This design was run with modified .lib files in place of the original ASAP7 PDK's. Gate delays, capacitances and power were changed (see the excerpt below), so these are not the results of the original ASAP7. The PDK's .lef, .gds and wire RC files are unchanged.

**src/rtl/cpu_pkg.sv**
```systemverilog
// rtl/cpu_pkg.sv - shared state, select encodings and instruction classes for the CPU controller
package cpu_pkg;

    typedef enum logic [2:0] {
        S_WAIT      = 3'd0,
        S_DECODE    = 3'd1,
        S_WRITE_IMM = 3'd2,
        S_GET_A     = 3'd3,
        S_GET_B     = 3'd4,
        S_EXEC      = 3'd5,
        S_WRITE_REG = 3'd6
    } state_t;

    // One-hot register-field selects handed to the instruction decoder
    localparam logic [2:0] NSEL_NONE = 3'b000;
    localparam logic [2:0] NSEL_M    = 3'b001;
    localparam logic [2:0] NSEL_D    = 3'b010;
    localparam logic [2:0] NSEL_N    = 3'b100;

    // Writeback source selects
    localparam logic [1:0] VSEL_C    = 2'b00;
    localparam logic [1:0] VSEL_IMM  = 2'b01;

    // Instruction classes as {opcode, op}
    localparam logic [4:0] INS_MOV_IMM = 5'b110_10;
    localparam logic [4:0] INS_MOV_REG = 5'b110_00;
    localparam logic [4:0] INS_ADD     = 5'b101_00;
    localparam logic [4:0] INS_CMP     = 5'b101_01;
    localparam logic [4:0] INS_AND     = 5'b101_10;
    localparam logic [4:0] INS_MVN     = 5'b101_11;

    // Moves and MVN have no A operand, so the ALU sees zero on that side
    function automatic logic is_single_operand(input logic [4:0] ins);
        return (ins == INS_MOV_REG) || (ins == INS_MVN);
    endfunction

endpackage

```
**src/rtl/cpu_controller.sv**
```systemverilog
// rtl/cpu_controller.sv - Moore FSM sequencing register reads, ALU execute and writeback
module cpu_controller
    import cpu_pkg::*;
#(
    parameter logic [2:0] NSEL_RM = NSEL_M,
    parameter logic [2:0] NSEL_RD = NSEL_D,
    parameter logic [2:0] NSEL_RN = NSEL_N
) (
    input  logic       clk,
    input  logic       reset,
    input  logic       s,
    input  logic [2:0] opcode,
    input  logic [1:0] op,
    output logic       w,
    output logic [2:0] nsel,
    output logic       loada,
    output logic       loadb,
    output logic       loadc,
    output logic       loads,
    output logic       asel,
    output logic       bsel,
    output logic [1:0] vsel,
    output logic       write
);

    state_t     r_state;
    state_t     w_next;
    logic [4:0] r_ins;

    // State register; reset drops straight back to idle, aborting any instruction
    always_ff @(posedge clk or posedge reset) begin
        if (reset) begin
            r_state <= S_WAIT;
        end else begin
            r_state <= w_next;
        end
    end

    // Capture the instruction class while leaving DECODE so later states ignore decoder changes
    always_ff @(posedge clk or posedge reset) begin
        if (reset) begin
            r_ins <= 5'b000_00;
        end else if (r_state == S_DECODE) begin
            r_ins <= {opcode, op};
        end
    end

    // Next-state and Moore output decode from the state and latched class
    always_comb begin
        w_next = S_WAIT;
        w      = 1'b0;
        nsel   = NSEL_NONE;
        loada  = 1'b0;
        loadb  = 1'b0;
        loadc  = 1'b0;
        loads  = 1'b0;
        asel   = 1'b0;
        bsel   = 1'b0;
        vsel   = VSEL_C;
        write  = 1'b0;
        case (r_state)
            S_WAIT: begin
                w      = 1'b1;
                w_next = s ? S_DECODE : S_WAIT;
            end
            S_DECODE: begin
                // Branch on the live decoder fields; they are latched on this same edge
                case ({opcode, op})
                    INS_MOV_IMM:                 w_next = S_WRITE_IMM;
                    INS_MOV_REG, INS_MVN:        w_next = S_GET_B;
                    INS_ADD, INS_CMP, INS_AND:   w_next = S_GET_A;
                    default:                     w_next = S_WAIT;
                endcase
            end
            S_WRITE_IMM: begin
                nsel   = NSEL_RN;
                vsel   = VSEL_IMM;
                write  = 1'b1;
                w_next = S_WAIT;
            end
            S_GET_A: begin
                nsel   = NSEL_RN;
                loada  = 1'b1;
                w_next = S_GET_B;
            end
            S_GET_B: begin
                nsel   = NSEL_RM;
                loadb  = 1'b1;
                w_next = S_EXEC;
            end
            S_EXEC: begin
                asel = is_single_operand(r_ins);
                if (r_ins == INS_CMP) begin
                    loads  = 1'b1;
                    w_next = S_WAIT;
                end else begin
                    loadc  = 1'b1;
                    w_next = S_WRITE_REG;
                end
            end
            S_WRITE_REG: begin
                nsel   = NSEL_RD;
                vsel   = VSEL_C;
                write  = 1'b1;
                w_next = S_WAIT;
            end
            default: begin
                w_next = S_WAIT;
            end
        endcase
    end

endmodule

```
**config.mk**
```make
export PLATFORM = asap7
export DESIGN_NAME = cpu_controller
export DESIGN_NICKNAME = d
export VERILOG_FILES = /design/src/rtl/cpu_pkg.sv /design/src/rtl/cpu_controller.sv
export SDC_FILE = /design/constraint.sdc
export NUM_CORES = 1
export LEC_CHECK = 0
export BC_NLDM_LIB_FILES = /design/modified/asap7sc7p5t_AO_RVT_FF_nldm_211120.lib /design/modified/asap7sc7p5t_INVBUF_RVT_FF_nldm_220122.lib /design/modified/asap7sc7p5t_OA_RVT_FF_nldm_211120.lib /design/modified/asap7sc7p5t_SIMPLE_RVT_FF_nldm_211120.lib /design/modified/asap7sc7p5t_SEQ_RVT_FF_nldm_220123.lib
export BUFFER_PORTS_ARGS = -buffer_cell BUFx3_ASAP7_75t_R
export CAP_MARGIN = 20
export CORE_MARGIN = 1
export CORE_UTILIZATION = 44
export CORNER = BC
export DETAILED_ROUTE_END_ITERATION = 6
export PLACE_DENSITY = 0.75
export SYNTH_ARGS = -nofsm -noshare
export SYNTH_HDL_FRONTEND = slang
export SYNTH_SLANG_ARGS = --single-unit
```
**constraint.sdc**
```tcl
# times in ps, capacitances in fF
create_clock -name clk -period 160 [get_ports clk]
set_input_delay 16 -clock clk [delete_from_list [all_inputs] [get_ports clk]]
set_output_delay 16 -clock clk [all_outputs]
set_load 2 [all_outputs]
```
**asap7_excerpts/config.mk**
```make
# From asap7/config.mk (excerpt)
# The design's config.mk overrides what is set with ?=.
export DONT_USE_CELLS          = *x1p*_ASAP7* *xp*_ASAP7*
export DONT_USE_CELLS          += SDF* ICG*
export PLACE_DENSITY ?= 0.60
export MIN_ROUTING_LAYER       ?= M2
export MIN_CLK_ROUTING_LAYER   ?= M4
export MAX_ROUTING_LAYER       ?= M7
```
**asap7_excerpts/tech.lef**
```lef
# From asap7/lef/asap7_tech_1x_201209.lef (excerpt)
LAYER M2
  TYPE ROUTING ;
  DIRECTION HORIZONTAL ;
  WIDTH 0.018 ;
  PITCH 0.045 0.036 ;
END M2
LAYER M3
  TYPE ROUTING ;
  DIRECTION VERTICAL ;
  PITCH 0.036 ;
  WIDTH 0.018 ;
END M3
LAYER M4
  TYPE ROUTING ;
  DIRECTION HORIZONTAL ;
  PITCH 0.048 ;
  WIDTH 0.024 ;
END M4
LAYER M5
  TYPE ROUTING ;
  DIRECTION VERTICAL ;
  PITCH 0.048 ;
  WIDTH 0.024 ;
END M5
LAYER M6
  TYPE ROUTING ;
  DIRECTION HORIZONTAL ;
  PITCH 0.064 ;
  WIDTH 0.032 ;
END M6
LAYER M7
  TYPE ROUTING ;
  DIRECTION VERTICAL ;
  PITCH 0.064 ;
  WIDTH 0.032 ;
  TYPE ROUTING ;
  DIRECTION VERTICAL ;
END M7
# From asap7/lef/asap7sc7p5t_28_R_1x_220121a.lef (excerpt)
SITE asap7sc7p5t
  CLASS CORE ;
  SIZE 0.054 BY 0.270 ;
END asap7sc7p5t
```
**asap7_excerpts/setRC.tcl**
```tcl
# From asap7/setRC.tcl (excerpt)
# Resistance in kohm and capacitance in fF, per um of wire. Final timing uses extracted values instead.
set_layer_rc -layer M2 -resistance 4.62311E-02 -capacitance 1.84542E-01
set_layer_rc -layer M3 -resistance 3.63251E-02 -capacitance 1.53955E-01
set_layer_rc -layer M4 -resistance 2.03083E-02 -capacitance 1.89434E-01
set_layer_rc -layer M5 -resistance 1.93005E-02 -capacitance 1.71593E-01
set_layer_rc -layer M6 -resistance 1.18619E-02 -capacitance 1.76146E-01
set_layer_rc -layer M7 -resistance 1.25311E-02 -capacitance 1.47030E-01
set_wire_rc -signal -resistance 3.23151E-02 -capacitance 1.73323E-01
set_wire_rc -clock -resistance 5.13971E-02 -capacitance 1.44549E-01
```
**asap7_excerpts/modified/cells.lib**
```liberty
/* modified .lib: these are not the original PDK's values */
/* Excerpt of the modified library that the flow read. It holds, for a selection of cell families,
   the type with the most instances after synthesis (run 1). Some cells of the worst setup path
   after layout (run 1) are included. Some of that path's arcs have their delay table, with only the
   index points near the path's slews and loads. Further tables are examples, with their first few
   index points only. All files have the units and conditions of the first. Other cells, attributes
   and tables are omitted. */
/* /design/modified/asap7sc7p5t_AO_RVT_FF_nldm_211120.lib (modified) */
library (asap7sc7p5t_AO_RVT_FF_nldm_211120) {
  delay_model : table_lookup;
  capacitive_load_unit (1,ff);
  leakage_power_unit : "1pW";
  time_unit : "1ps";
  voltage_unit : "1V";
  input_threshold_pct_fall : 50;
  input_threshold_pct_rise : 50;
  nom_voltage : 0.77;
  output_threshold_pct_fall : 50;
  output_threshold_pct_rise : 50;
  slew_lower_threshold_pct_fall : 10;
  slew_lower_threshold_pct_rise : 10;
  slew_upper_threshold_pct_fall : 90;
  slew_upper_threshold_pct_rise : 90;
  lu_table_template (delay_template_7x7_x1) {
    variable_1 : input_net_transition;
    variable_2 : total_output_net_capacitance;
  }
  cell (AOI211x1_ASAP7_75t_R) {
    area : 0.17496;
    leakage_power () {
      value : 40.5141;
    }
    pin (Y) {
      direction : output;
      function : "(!A1 * !B * !C) + (!A2 * !B * !C)";
      max_capacitance : 46.08;
      timing () {
        related_pin : "A1";
        timing_sense : negative_unate;
        timing_type : combinational;
        cell_rise (delay_template_7x7_x1) {
          index_1 ("5, 10");
          index_2 ("0.72, 1.44");
          values ( \
            "9.33785, 12.0106", \
            "10.3571, 13.0421" \
          );
        }
      }
    }
    pin (A1) {
      direction : input;
      capacitance : 0.833351;
      rise_capacitance : 0.825461;
      fall_capacitance : 0.833351;
    }
    pin (A2) {
      direction : input;
      capacitance : 0.90727;
      rise_capacitance : 0.89288;
      fall_capacitance : 0.90727;
    }
    pin (B) {
      direction : input;
      capacitance : 0.887316;
      rise_capacitance : 0.872473;
      fall_capacitance : 0.887316;
    }
    pin (C) {
      direction : input;
      capacitance : 0.964309;
      rise_capacitance : 0.964309;
      fall_capacitance : 0.962807;
    }
  }
}
/* /design/modified/asap7sc7p5t_INVBUF_RVT_FF_nldm_220122.lib (modified) */
library (asap7sc7p5t_INVBUF_RVT_FF_nldm_211120) {
  lu_table_template (delay_template_7x7_x1) {
    variable_1 : input_net_transition;
    variable_2 : total_output_net_capacitance;
  }
  cell (BUFx2_ASAP7_75t_R) {
    area : 0.0729;
    leakage_power () {
      value : 129.598;
    }
    pin (Y) {
      direction : output;
      function : "A";
      max_capacitance : 92.16;
    }
    pin (A) {
      direction : input;
      capacitance : 0.628976;
      rise_capacitance : 0.628976;
      fall_capacitance : 0.62861;
    }
  }
  cell (BUFx6f_ASAP7_75t_R) {
    area : 0.1458;
    pin (Y) {
      direction : output;
      function : "A";
      max_capacitance : 184.32;
      timing () {
        related_pin : "A";
        timing_sense : positive_unate;
        timing_type : combinational;
        cell_fall (delay_template_7x7_x1) {
          index_1 ("20, 40");
          index_2 ("2.88, 5.76");
          values ( \
            "24.9897, 27.4887", \
            "31.6991, 34.3368" \
          );
        }
      }
    }
    pin (A) {
      direction : input;
      capacitance : 1.45314;
      rise_capacitance : 1.45314;
      fall_capacitance : 1.44929;
    }
  }
  cell (INVx2_ASAP7_75t_R) {
    area : 0.05832;
    leakage_power () {
      value : 95.8916;
    }
    pin (Y) {
      direction : output;
      function : "!A";
      max_capacitance : 92.16;
    }
    pin (A) {
      direction : input;
      capacitance : 1.58454;
      rise_capacitance : 1.58339;
      fall_capacitance : 1.58454;
    }
  }
  cell (INVx4_ASAP7_75t_R) {
    area : 0.08748;
    pin (Y) {
      direction : output;
      function : "!A";
      max_capacitance : 184.32;
      timing () {
        related_pin : "A";
        timing_sense : negative_unate;
        timing_type : combinational;
        cell_rise (delay_template_7x7_x1) {
          index_1 ("10, 20");
          index_2 ("2.88, 5.76");
          values ( \
            "10.1969, 13.8592", \
            "13.3874, 18.1747" \
          );
        }
      }
    }
    pin (A) {
      direction : input;
      capacitance : 3.11196;
      rise_capacitance : 3.11196;
      fall_capacitance : 3.10753;
    }
  }
}
/* /design/modified/asap7sc7p5t_OA_RVT_FF_nldm_211120.lib (modified) */
library (asap7sc7p5t_OA_RVT_FF_nldm_211120) {
  lu_table_template (delay_template_7x7_x1) {
    variable_1 : input_net_transition;
    variable_2 : total_output_net_capacitance;
  }
  power_lut_template (power_template_7x7_x1) {
    variable_1 : input_transition_time;
    variable_2 : total_output_net_capacitance;
  }
  cell (OA21x2_ASAP7_75t_R) {
    area : 0.10206;
    leakage_power () {
      value : 184.693;
    }
    pin (Y) {
      direction : output;
      function : "(A1 * B) + (A2 * B)";
      max_capacitance : 92.16;
      timing () {
        related_pin : "A1";
        timing_sense : positive_unate;
        timing_type : combinational;
        cell_rise (delay_template_7x7_x1) {
          index_1 ("5, 10, 20");
          index_2 ("1.44, 2.88");
          values ( \
            "14.8333, 17.2333", \
            "16.2193, 18.6199", \
            "18.8767, 21.2526" \
          );
        }
      }
      internal_power () {
        related_pin : "B";
        when : "(!A1 * A2)";
        rise_power (power_template_7x7_x1) {
          index_1 ("5, 10");
          index_2 ("1.44, 2.88, 5.76");
          values ( \
            "0.114972, 0.120293, 0.126222", \
            "0.111848, 0.116815, 0.12306" \
          );
        }
      }
    }
    pin (A1) {
      direction : input;
      capacitance : 0.729661;
      rise_capacitance : 0.719942;
      fall_capacitance : 0.729661;
    }
    pin (A2) {
      direction : input;
      capacitance : 0.765218;
      rise_capacitance : 0.765218;
      fall_capacitance : 0.765137;
    }
    pin (B) {
      direction : input;
      capacitance : 0.750859;
      rise_capacitance : 0.750859;
      fall_capacitance : 0.742517;
    }
  }
}
/* /design/modified/asap7sc7p5t_SIMPLE_RVT_FF_nldm_211120.lib (modified) */
library (asap7sc7p5t_SIMPLE_RVT_FF_nldm_250407) {
  lu_table_template (delay_template_7x7) {
    variable_1 : input_net_transition;
    variable_2 : total_output_net_capacitance;
  }
  power_lut_template (power_template_7x7) {
    variable_1 : input_transition_time;
    variable_2 : total_output_net_capacitance;
  }
  cell (AND3x1_ASAP7_75t_R) {
    area : 0.08748;
    cell_leakage_power : 72.2202;
    leakage_power () {
      value : 72.2202;
    }
    pin (Y) {
      direction : output;
      function : "(A * B * C)";
      max_capacitance : 46.08;
    }
    pin (A) {
      direction : input;
      capacitance : 0.672922;
      rise_capacitance : 0.671995;
      fall_capacitance : 0.672922;
    }
    pin (B) {
      direction : input;
      capacitance : 0.63082;
      rise_capacitance : 0.63082;
      fall_capacitance : 0.619314;
    }
    pin (C) {
      direction : input;
      capacitance : 0.66478;
      rise_capacitance : 0.66478;
      fall_capacitance : 0.652482;
    }
  }
  cell (AND4x2_ASAP7_75t_R) {
    area : 0.11664;
    pin (Y) {
      direction : output;
      function : "(A * B * C * D)";
      max_capacitance : 92.16;
      timing () {
        related_pin : "B";
        timing_sense : positive_unate;
        timing_type : combinational;
        cell_rise (delay_template_7x7) {
          index_1 ("5, 10, 20");
          index_2 ("1.44, 2.88");
          values ( \
            "28.8499, 32.6063", \
            "29.9327, 33.6957", \
            "32.2466, 36.0026" \
          );
        }
      }
    }
    pin (A) {
      direction : input;
      capacitance : 0.676553;
      rise_capacitance : 0.675441;
      fall_capacitance : 0.676553;
    }
    pin (B) {
      direction : input;
      capacitance : 0.632051;
      rise_capacitance : 0.632051;
      fall_capacitance : 0.620797;
    }
    pin (C) {
      direction : input;
      capacitance : 0.629708;
      rise_capacitance : 0.629708;
      fall_capacitance : 0.61809;
    }
    pin (D) {
      direction : input;
      capacitance : 0.647971;
      rise_capacitance : 0.647971;
      fall_capacitance : 0.635377;
    }
  }
  cell (NAND2x1_ASAP7_75t_R) {
    area : 0.08748;
    cell_leakage_power : 59.1485;
    leakage_power () {
      value : 59.1485;
    }
    pin (Y) {
      direction : output;
      function : "(!A) + (!B)";
      max_capacitance : 46.08;
      timing () {
        related_pin : "A";
        timing_sense : negative_unate;
        timing_type : combinational;
        cell_rise (delay_template_7x7) {
          index_1 ("5, 10, 20");
          index_2 ("0.72, 1.44, 2.88");
          values ( \
            "6.82435, 8.58634, 12.0114", \
            "8.2667, 10.0392, 13.4876", \
            "10.819, 12.928, 16.5123" \
          );
        }
      }
      internal_power () {
        related_pin : "B";
        rise_power (power_template_7x7) {
          index_1 ("5, 10, 20");
          index_2 ("0.72, 1.44");
          values ( \
            "0.227913, 0.249183", \
            "0.20787, 0.226324", \
            "0.200784, 0.211824" \
          );
        }
      }
    }
    pin (A) {
      direction : input;
      capacitance : 0.981872;
      rise_capacitance : 0.981872;
      fall_capacitance : 0.951232;
    }
    pin (B) {
      direction : input;
      capacitance : 0.9833;
      rise_capacitance : 0.981835;
      fall_capacitance : 0.9833;
    }
  }
  cell (NOR2x1_ASAP7_75t_R) {
    area : 0.08748;
    cell_leakage_power : 73.3966;
    leakage_power () {
      value : 73.3966;
    }
    pin (Y) {
      direction : output;
      function : "(!A * !B)";
      max_capacitance : 46.08;
      timing () {
        related_pin : "A";
        timing_sense : negative_unate;
        timing_type : combinational;
        cell_rise (delay_template_7x7) {
          index_1 ("5, 10, 20");
          index_2 ("0.72, 1.44");
          values ( \
            "8.85511, 11.3205", \
            "10.4457, 12.9898", \
            "12.4948, 15.5281" \
          );
        }
      }
    }
    pin (A) {
      direction : input;
      capacitance : 1.48164;
      rise_capacitance : 1.43174;
      fall_capacitance : 1.48164;
    }
    pin (B) {
      direction : input;
      capacitance : 1.5017;
      rise_capacitance : 1.5017;
      fall_capacitance : 1.49903;
    }
  }
  cell (OR2x2_ASAP7_75t_R) {
    area : 0.08748;
    cell_leakage_power : 107.867;
    leakage_power () {
      value : 107.867;
    }
    pin (Y) {
      direction : output;
      function : "(A) + (B)";
      max_capacitance : 92.16;
      timing () {
        related_pin : "A";
        timing_sense : positive_unate;
        timing_type : combinational;
        cell_rise (delay_template_7x7) {
          index_1 ("5, 10");
          index_2 ("1.44, 2.88");
          values ( \
            "12.284, 14.3095", \
            "13.6262, 15.6465" \
          );
        }
      }
    }
    pin (A) {
      direction : input;
      capacitance : 0.665978;
      rise_capacitance : 0.651353;
      fall_capacitance : 0.665978;
    }
    pin (B) {
      direction : input;
      capacitance : 0.663569;
      rise_capacitance : 0.663569;
      fall_capacitance : 0.662906;
    }
  }
  cell (TIEHIx1_ASAP7_75t_R) {
    area : 0.04374;
    cell_leakage_power : 0.709174;
    leakage_power () {
      value : 0.709174;
    }
    pin (H) {
      direction : output;
      function : "1";
    }
  }
}
/* /design/modified/asap7sc7p5t_SEQ_RVT_FF_nldm_220123.lib (modified) */
library (asap7sc7p5t_SEQ_RVT_FF_nldm_220123) {
  lu_table_template (delay_template_7x7) {
    variable_1 : input_net_transition;
    variable_2 : total_output_net_capacitance;
  }
  power_lut_template (passive_power_template_7x1) {
    variable_1 : input_transition_time;
  }
  cell (DFFASRHQNx1_ASAP7_75t_R) {
    area : 0.37908;
    leakage_power () {
      value : 224.992;
    }
    pin (QN) {
      direction : output;
      function : "IQN";
      max_capacitance : 46.08;
      timing () {
        related_pin : "CLK";
        timing_sense : non_unate;
        timing_type : rising_edge;
        cell_fall (delay_template_7x7) {
          index_1 ("10, 20");
          index_2 ("2.88, 5.76");
          values ( \
            "55.0557, 66.0344", \
            "58.253, 69.2322" \
          );
        }
      }
    }
    pin (CLK) {
      direction : input;
      capacitance : 0.558499;
      rise_capacitance : 0.558499;
      fall_capacitance : 0.558283;
      internal_power () {
        when : "(!D * !RESETN * !SETN * !QN)";
        rise_power (passive_power_template_7x1) {
          index_1 ("5, 10, 20");
          values ( \
            "0.311085, 0.306584, 0.302224" \
          );
        }
      }
    }
    pin (D) {
      direction : input;
      capacitance : 0.692006;
      rise_capacitance : 0.692006;
      fall_capacitance : 0.688767;
    }
    pin (RESETN) {
      direction : input;
      capacitance : 0.891229;
      rise_capacitance : 0.891229;
      fall_capacitance : 0.888336;
    }
    pin (SETN) {
      direction : input;
      capacitance : 1.29255;
      rise_capacitance : 1.28994;
      fall_capacitance : 1.29255;
    }
    ff (IQN,IQNN) {
      clear : "!SETN";
      clocked_on : "CLK";
      next_state : "!D";
      preset : "!RESETN";
    }
  }
}
```
# results with the modified .lib
Cells and area after synthesis (run 1), for the excerpt's cell types
Instances and area: DFFASRHQNx1 (number 8, area 3.033 µm²); OA21x2 (number 6, area 0.612 µm²); NAND2x1 (number 6, area 0.525 µm²); AND3x1 (number 5, area 0.437 µm²); INVx2 (number 4, area 0.233 µm²); NOR2x1 (number 3, area 0.262 µm²); BUFx2 (number 3, area 0.219 µm²); OR2x2 (number 2, area 0.175 µm²); AOI211x1 (number 1, area 0.175 µm²); BUFx6f (number 1, area 0.146 µm²); AND4x2 (number 1, area 0.117 µm²); INVx4 (number 1, area 0.087 µm²); TIEHIx1 (number 1, area 0.044 µm²); types not in the excerpt (12) (number 19, area 1.720 µm²); total (number 61, area 7.786 µm²).

Cell delays on the worst setup path of the routed design (run 1)
With extracted wires. A load is pins plus wire; the timer also models wire resistance, so a delay can differ from the table's value at that load.

Path type: register -> output. Launch clock arrival: 44.0 ps.

Arcs: DFFASRHQNx1 (pins CLK->QN, edges rise->fall, input wire delay 0.0 ps, input slew 17.3 ps, load capacitance 4.05 fF, cell delay 61.6 ps, output arrival 105.6 ps); BUFx6f (pins A->Y, edges fall->fall, input wire delay 0.3 ps, input slew 38.7 ps, load capacitance 3.20 fF, cell delay 31.5 ps, output arrival 137.4 ps); INVx4 (pins A->Y, edges fall->rise, input wire delay 0.3 ps, input slew 11.1 ps, load capacitance 2.37 fF, cell delay 9.8 ps, output arrival 147.5 ps); AND4x2 (pins B->Y, edges rise->rise, input wire delay 0.1 ps, input slew 10.9 ps, load capacitance 2.52 fF, cell delay 32.8 ps, output arrival 180.4 ps); BUFx6f (pins A->Y, edges rise->rise, input wire delay 0.4 ps, input slew 18.2 ps, load capacitance 2.21 fF, cell delay 21.9 ps, output arrival 202.7 ps).

Arrival: 202.9 ps. Required time: 144.0 ps. Setup slack: -58.9 ps.

# results with the modified .lib
==> out/qor.yml, run 1 <==
cts:
  cts_made_buffers: 3
  cts_tree: "built"
  htreeDepth: 1
  clock-root-buffer: "BUFx2"
  clkLatencyLatePin_ps: 44
  cts_buffer_depth: 2
  clk_pin_slew_ps: 17
  clock_sinks: 8
critical_path:
  cp-startpoint: "r_state[0]"
  critical_path.max_fanout: 4
  r2r_setup_slack_ps: -31
  required_ps: 144
  r2r_start: "r_state[0]"
  crit_type: "reg -> out"
  cp.arrival_ps: 203
  start_kind: "flop"
  cp-end-kind: "output port"
logic_synthesis:
  yosysTopAreaCell: "DFFASRHQNx1"
  syn-cell-area_um2: 7.79
  synth.most_common_cell: "DFFASRHQNx1"
  ys_warn_count: 1
  synth_seq_cells: 8
  synthCells: 61
  synth-adder-area-share_pct: 0
  synth_async_sr_flop_share_pct: 100
  synth_top_cell_area_share_pct: 39.0
  synth_comb_area_leader: "simple AND/OR/NAND/NOR gates"
  avgSynthCellArea_um2: 0.128
  ys_top_cells_by_area: "DFFASRHQNx1 39%, OA21x2 7.9%, NAND2x1 6.7%"
  synthTopCellsByCount: "8 x DFFASRHQNx1, 6 x NAND2x1, 6 x OA21x2"
  synth.distinct_cells: 25
  synth_compound_area_share_pct: 13.1
  synthSimpleGateAreaFrac_pct: 34.8
  yosys_most_used_dff: "DFFASRHQNx1"
  synth_xor_area_share_pct: 0
  ys_seq_area_share_pct: 39.0
route:
  wirelength_um: 167
  wl_m4_um: 22
  via_count: 678
  ant_nets: 0
  via_per_inst: 5.14
  wl_per_cell_um: 1.27
  wl_m3_um: 83
  drt_iter0_markers: 4
  drc: 0
  wl_m2_um: 53
  first_pass_iters: 2
grt:
  grt_remaining_overflow: 0
  grt_pass1_vias: 652
  grt_max_degree: 11
  grtUsageTotal_pct: 5.96
  grt_pass1_wl_um: 270
flow_run:
  maxCapViolCount: 0
finish:
  drive_above_1_share_pct: 56.9
  nets: 112
  final_area_um2: 12.1
  multi_input_area_um2: 3.86
  antenna_cells: 0
  fin_util_pct: 72.1
  seq_area_um2: 3.03
  area_growth_syn_to_layout_pct: 56.0
  fill_cells: 99
timing:
  finalCriticalPeriod_ps: 219
  slew_headroom_pct: 73.1
  skew_ps: 2.09
  finalCritPeriodShare_pct: 137
  rsz0062_at_grt: "yes"
  worst_pin_slew_ps: 86.0
  layout_setup_ws_ps: -58.9
  hold_viol: 0
  report.final.slew_viol_count: 0
  fmax_ghz: 4.57
  whs_ps: 3.92
  finalSetupTns_ps: -722
  final-setup-viol-count: 19
placed_design:
  placed_area_um2: 10.6
  portBuffers: 18
  gp_congestion: 0.472
  hpwl_um: 120
  place_ws_ps: -16.1
pwr:
  p_per_area_nw_per_um2: 38100
  leakagePower_nw: 9.48
  ir_drop_mv: 8.44
die:
  start_util_pct: 46.2
  io_pins: 21
  dieArea_um2: 38.5
  die_h_um: 6.21
  die_w_um: 6.21
  coreArea_um2: 16.8
  rows: 15
worst_hold_path:
  min_from: "s"
  hold_path_class: "in -> reg"
run_status:
  status: "finished with violations"
  violations: "setup timing"
[through the flow]
step,total power [mW],std cells
2_1_floorplan,0.336,69
3_3_place_gp,0.387,118
3_5_place_dp,0.389,118
4_1_cts,0.462,132
5_1_grt,0.481,132
6_report,0.463,132
[where the power goes]
group	switching, mW	leakage, nW	internal, mW	total, mW
sequential	0.0387	1.11	0.118	0.156
combinational	0.154	8.17	0.113	0.267
clock	0.0259	0.194	0.0129	0.0389
total	0.219	9.48	0.244	0.463
[area by class of cell]
type | instances | area share [%]
Tap cell | 30 | 7.20
Tie cell | 10 | 3.60
Multi-Input combinational cell | 38 | 31.8
Sequential cell | 8 | 25.0
Inverter | 8 | 3.72
Clock buffer | 3 | 1.80
Timing Repair Buffer | 35 | 26.9
[flip-flops by register name, indices dropped and copies added (netlist names)]
signal	count
r_ins	5
r_state	3
[worst paths after layout]
| check | end | cells after the start |
|---|---|---|
| worst max-delay path | loadc | 4 |
| worst min-delay path | r_state[0] | 3 |
| worst max register to register | r_state[2] | 5 |
| worst min register to register | r_ins[0] | 2 |
| max in group asynchronous | r_ins[4] | 3 |
| min in group asynchronous | r_state[2] | 3 |
[cells by family (layout without fill, tap and decap cells)]
family,Yosys count,in the layout
flops,8,8
simple gates,29,29
other cells,2,10
compound gates,9,9
buf+inv,13,46
[what timing repair did]
item	CTS	global route
hold buffers	6	0
endpoints found under the setup margin	17	19
pin swaps	9	4
endpoints found under the hold margin	14	0
gates resized for setup	7	0
setup buffers	5	0
[placed cells by master (no fill, tap or decap), drive strengths merged]
cell / count
AND4: 5
AOI211: 1
OR3: 2
AND2: 2
OR2: 2
TIELO: 2
INV: 8
NOR2: 3
OR5: 1
BUF: 38
OR4: 2
NAND2: 6
AO21: 1
DFFASRHQN: 8
AO33: 1
TIEHI: 8
OA21: 6
AND3: 6
[worst max-delay path: stages (launching register included)]
cell,delay (ps)
DFFASRHQNx1,62
BUFx6f,31
INVx4,10
AND4x2,33
BUFx6f,22
[metal layers]
layer  GRT usage, %  part of all wire (%)  vias up
M1                -                     -      278
M6                0                     0        0
M5             3.72                   5.4        0
M2             10.7                    32      348
M4             2.58                    13        9
M7                0                     0        -
M3             12.3                    50       43
No activity file was read; power rests on OpenSTA's default activity.
==> run 2: changes to the inputs <==
--- a/config.mk
+++ b/config.mk
@@ -6,7 +6,7 @@
 export NUM_CORES = 1
 export LEC_CHECK = 0
 export BC_NLDM_LIB_FILES = /design/modified/asap7sc7p5t_AO_RVT_FF_nldm_211120.lib /design/modified/asap7sc7p5t_INVBUF_RVT_FF_nldm_220122.lib /design/modified/asap7sc7p5t_OA_RVT_FF_nldm_211120.lib /design/modified/asap7sc7p5t_SIMPLE_RVT_FF_nldm_211120.lib /design/modified/asap7sc7p5t_SEQ_RVT_FF_nldm_220123.lib
-export BUFFER_PORTS_ARGS = -buffer_cell BUFx3_ASAP7_75t_R
+export BUFFER_PORTS_ARGS = -buffer_cell BUFx2_ASAP7_75t_R
 export CAP_MARGIN = 20
 export CORE_MARGIN = 1
 export CORE_UTILIZATION = 44
# results with the modified .lib
==> run 2 against run 1 <==
Against the previous run:
- the flow still finishes with violations (setup timing)
- sequential power up 3%
- cell area down 4.8%
- sequential cell count unchanged
- wire length down 9.0%
- global-route usage down 0.26 points
- worst hold slack better by 1.5 ps
- setup slack better by 1.9 ps
- critical path depth down 1
- critical path type unchanged
- largest power group unchanged
==> out/qor.yml, run 2 (synthesis results as in run 1) <==
critical_path:
  start_kind: "flop"
  critical_path.max_fanout: 6  # +2
  r2r_end: "r_state[1]"
  crit_path_frequent_cell: "BUFx3"
  worst_r2r_path_depth: 5  # unchanged
  cp.arrival_ps: 201  # -2 ps
  max_stage_delay_ps: 67  # +5 ps
  cp-startpoint: "r_state[0]"
  r2r_start: "r_ins[3]"
  cp-end-kind: "output port"
  crit_slowest_cell: "DFFASRHQNx1"
  crit_cells: 3  # -1
  crit_chain: "BUFx3, AND3x1, BUFx3"
  required_ps: 144  # about the same
  crit_end: "nsel[0]"
  path_delay_family: "flip-flops"
  crit_type: "reg -> out"
  r2r_setup_slack_ps: -20  # +11 ps
  path_buf_inv: 2  # -1
die:
  die_h_um: 6.21  # unchanged
  coreArea_um2: 16.8  # unchanged
  dieArea_um2: 38.5  # unchanged
  die_w_um: 6.21  # unchanged
  rows: 15  # unchanged
  start_util_pct: 46.2  # unchanged
  io_pins: 21  # unchanged
cts:
  clkLatencyLatePin_ps: 44  # about the same
  htreeDepth: 1  # unchanged
  clock-root-buffer: "BUFx2"
  clock_sinks: 8  # unchanged
  cts_buffer_depth: 2  # unchanged
  cts_made_buffers: 3  # unchanged
  cts_tree: "built"
  clk_pin_slew_ps: 17  # about the same
finish:
  top_register: "r_ins"
  final_area_um2: 11.6  # -4.8%
  area_growth_syn_to_layout_pct: 48.5
  finalNonFillerCells: 128  # -3.0%
  antenna_cells: 0  # unchanged
  seq_area_um2: 3.03  # unchanged
  layout_common_cells: "16 x BUFx2, 14 x BUFx3, 8 x DFFASRHQNx1, 8 x TIEHIx1"
  fill_cells: 91  # -8.1%
  drive_above_1_share_pct: 54.1  # -2.8 points
  largest_register_ff_count: 5  # unchanged
  multi_input_area_um2: 3.79  # -1.9%
  fin_util_pct: 68.7  # -3.5 points
  nets: 108  # -3.6%
  reg_top3: "r_ins x5, r_state x3"
  layout.cells.most_common: "BUFx2"
route:
  ant_nets: 0  # unchanged
  wl_m3_um: 72  # -13%
  drc: 0  # unchanged
  first_pass_iters: 2  # unchanged
  wirelength_um: 152  # -9.0%
  wl_per_cell_um: 1.19  # -6.1%
  wl_m4_um: 18  # -18%
  via_per_inst: 5.10  # -0.68%
  wl_m2_um: 52  # -1.9%
  drt_iter0_markers: 8  # +4
  via_count: 653  # -3.7%
worst_hold_path:
  hold_path_class: "in -> reg"
timing:
  finalCritPeriodShare_pct: 136  # -1.2 points
  rsz0062_at_grt: "yes"
  report.final.slew_viol_count: 0  # unchanged
  skew_ps: 2.04  # -0.0474 ps
  fmax_ghz: 4.61  # +0.87%
  layout_setup_ws_ps: -57.0  # +1.89 ps
  finalSetupTns_ps: -656  # +65.6 ps
  finalCriticalPeriod_ps: 217  # -1.89 ps
  worst_pin_slew_ps: 85.7  # -0.298 ps
  final-setup-viol-count: 18  # -1
  slew_headroom_pct: 73.2  # +0.093 points
  hold_viol: 0  # unchanged
  whs_ps: 5.37  # +1.45 ps
pwr:
  power_mw: 0.437  # -5.5%
  ir_drop_mv: 9.67  # +15%
  p_switching_mw: 0.209  # -4.7%
  leakagePower_nw: 8.58  # -9.5%
  p_clk_share_pct: 9.0  # +0.6 points
  pwr-share-seq_pct: 36.8  # +3.0 points
  p_per_area_nw_per_um2: 37800  # -0.78%
  p_int_mw: 0.228  # -6.3%
  swShare_pct: 47.8  # +0.41 points
  combinationalPowerShare_pct: 54.2  # -3.6 points
grt:
  grtUsageTotal_pct: 5.69  # -0.26 points
  grt_pass1_vias: 602  # -7.7%
  grt_remaining_overflow: 0  # unchanged
  grt_pass1_wl_um: 259  # -4.1%
  grt_max_degree: 11  # unchanged
placed_design:
  place_ws_ps: -10.6  # +5.46 ps
  gp_congestion: 0.501  # +6.3%
  portBuffers: 18  # unchanged
  placed_cells: 118  # unchanged
  hpwl_um: 119  # -0.67%
  placed_area_um2: 10.4  # -2.5%
flow_run:
  maxCapViolCount: 0  # unchanged
run_status:
  status: "finished with violations"
  violations: "setup timing"
-- run 2: cell type report --
cell class / instances / area share (%)
multi-input cells: 38 / 32.8
flip-flops and latches: 8 / 26.2
repair buffers: 31 / 23.8
well taps: 30 / 7.57
inverters: 8 / 3.91
tie cells: 10 / 3.78
clock buffers: 3 / 1.89
-- run 2: worst min-delay path by stage --
stage	from	to	slack [ps]	depth (start not counted)
3_3_place_gp	opcode[2]	r_ins[4]	40	2
6_report	s	r_state[0]	5	3
4_1_cts	s	r_state[0]	5	3
5_1_grt	s	r_state[0]	4	3
2_1_floorplan	reset	r_ins[0]	18	1
3_5_place_dp	opcode[2]	r_ins[4]	40	2
-- run 2: power by group through the flow --
stage | sequential, mW | clock (mW) | combinational, mW
floorplan | 0.159 | 0 | 0.177
global placement | 0.163 | 0 | 0.216
detailed placement | 0.163 | 0 | 0.218
CTS | 0.161 | 0.0394 | 0.238
global route | 0.164 | 0.0421 | 0.252
finish | 0.161 | 0.0394 | 0.237
-- run 2: repair_timing --
item,4_1_cts,5_1_grt
hold buffers,6,0
pin swaps,5,2
hold endpoints to repair,13,0
setup buffers,1,0
resized for setup,16,0
endpoints found under the setup margin,17,18
-- run 2: worst register-to-register path: stages, from the launching register on --
cell and delay [ps]:
DFFASRHQNx1 55, INVx2 18, OR5x1 21, AND4x2 35, BUFx3 24, AO21x1 12
-- run 2: per-layer routing --
layer,part of all wire (%),global-route usage [%],up-vias
M6,0,0,0
M4,12,2.93,8
M1,-,-,270
M3,47,11.2,36
M2,34,10.6,339
M5,5.3,3.36,0
M7,0,0,-
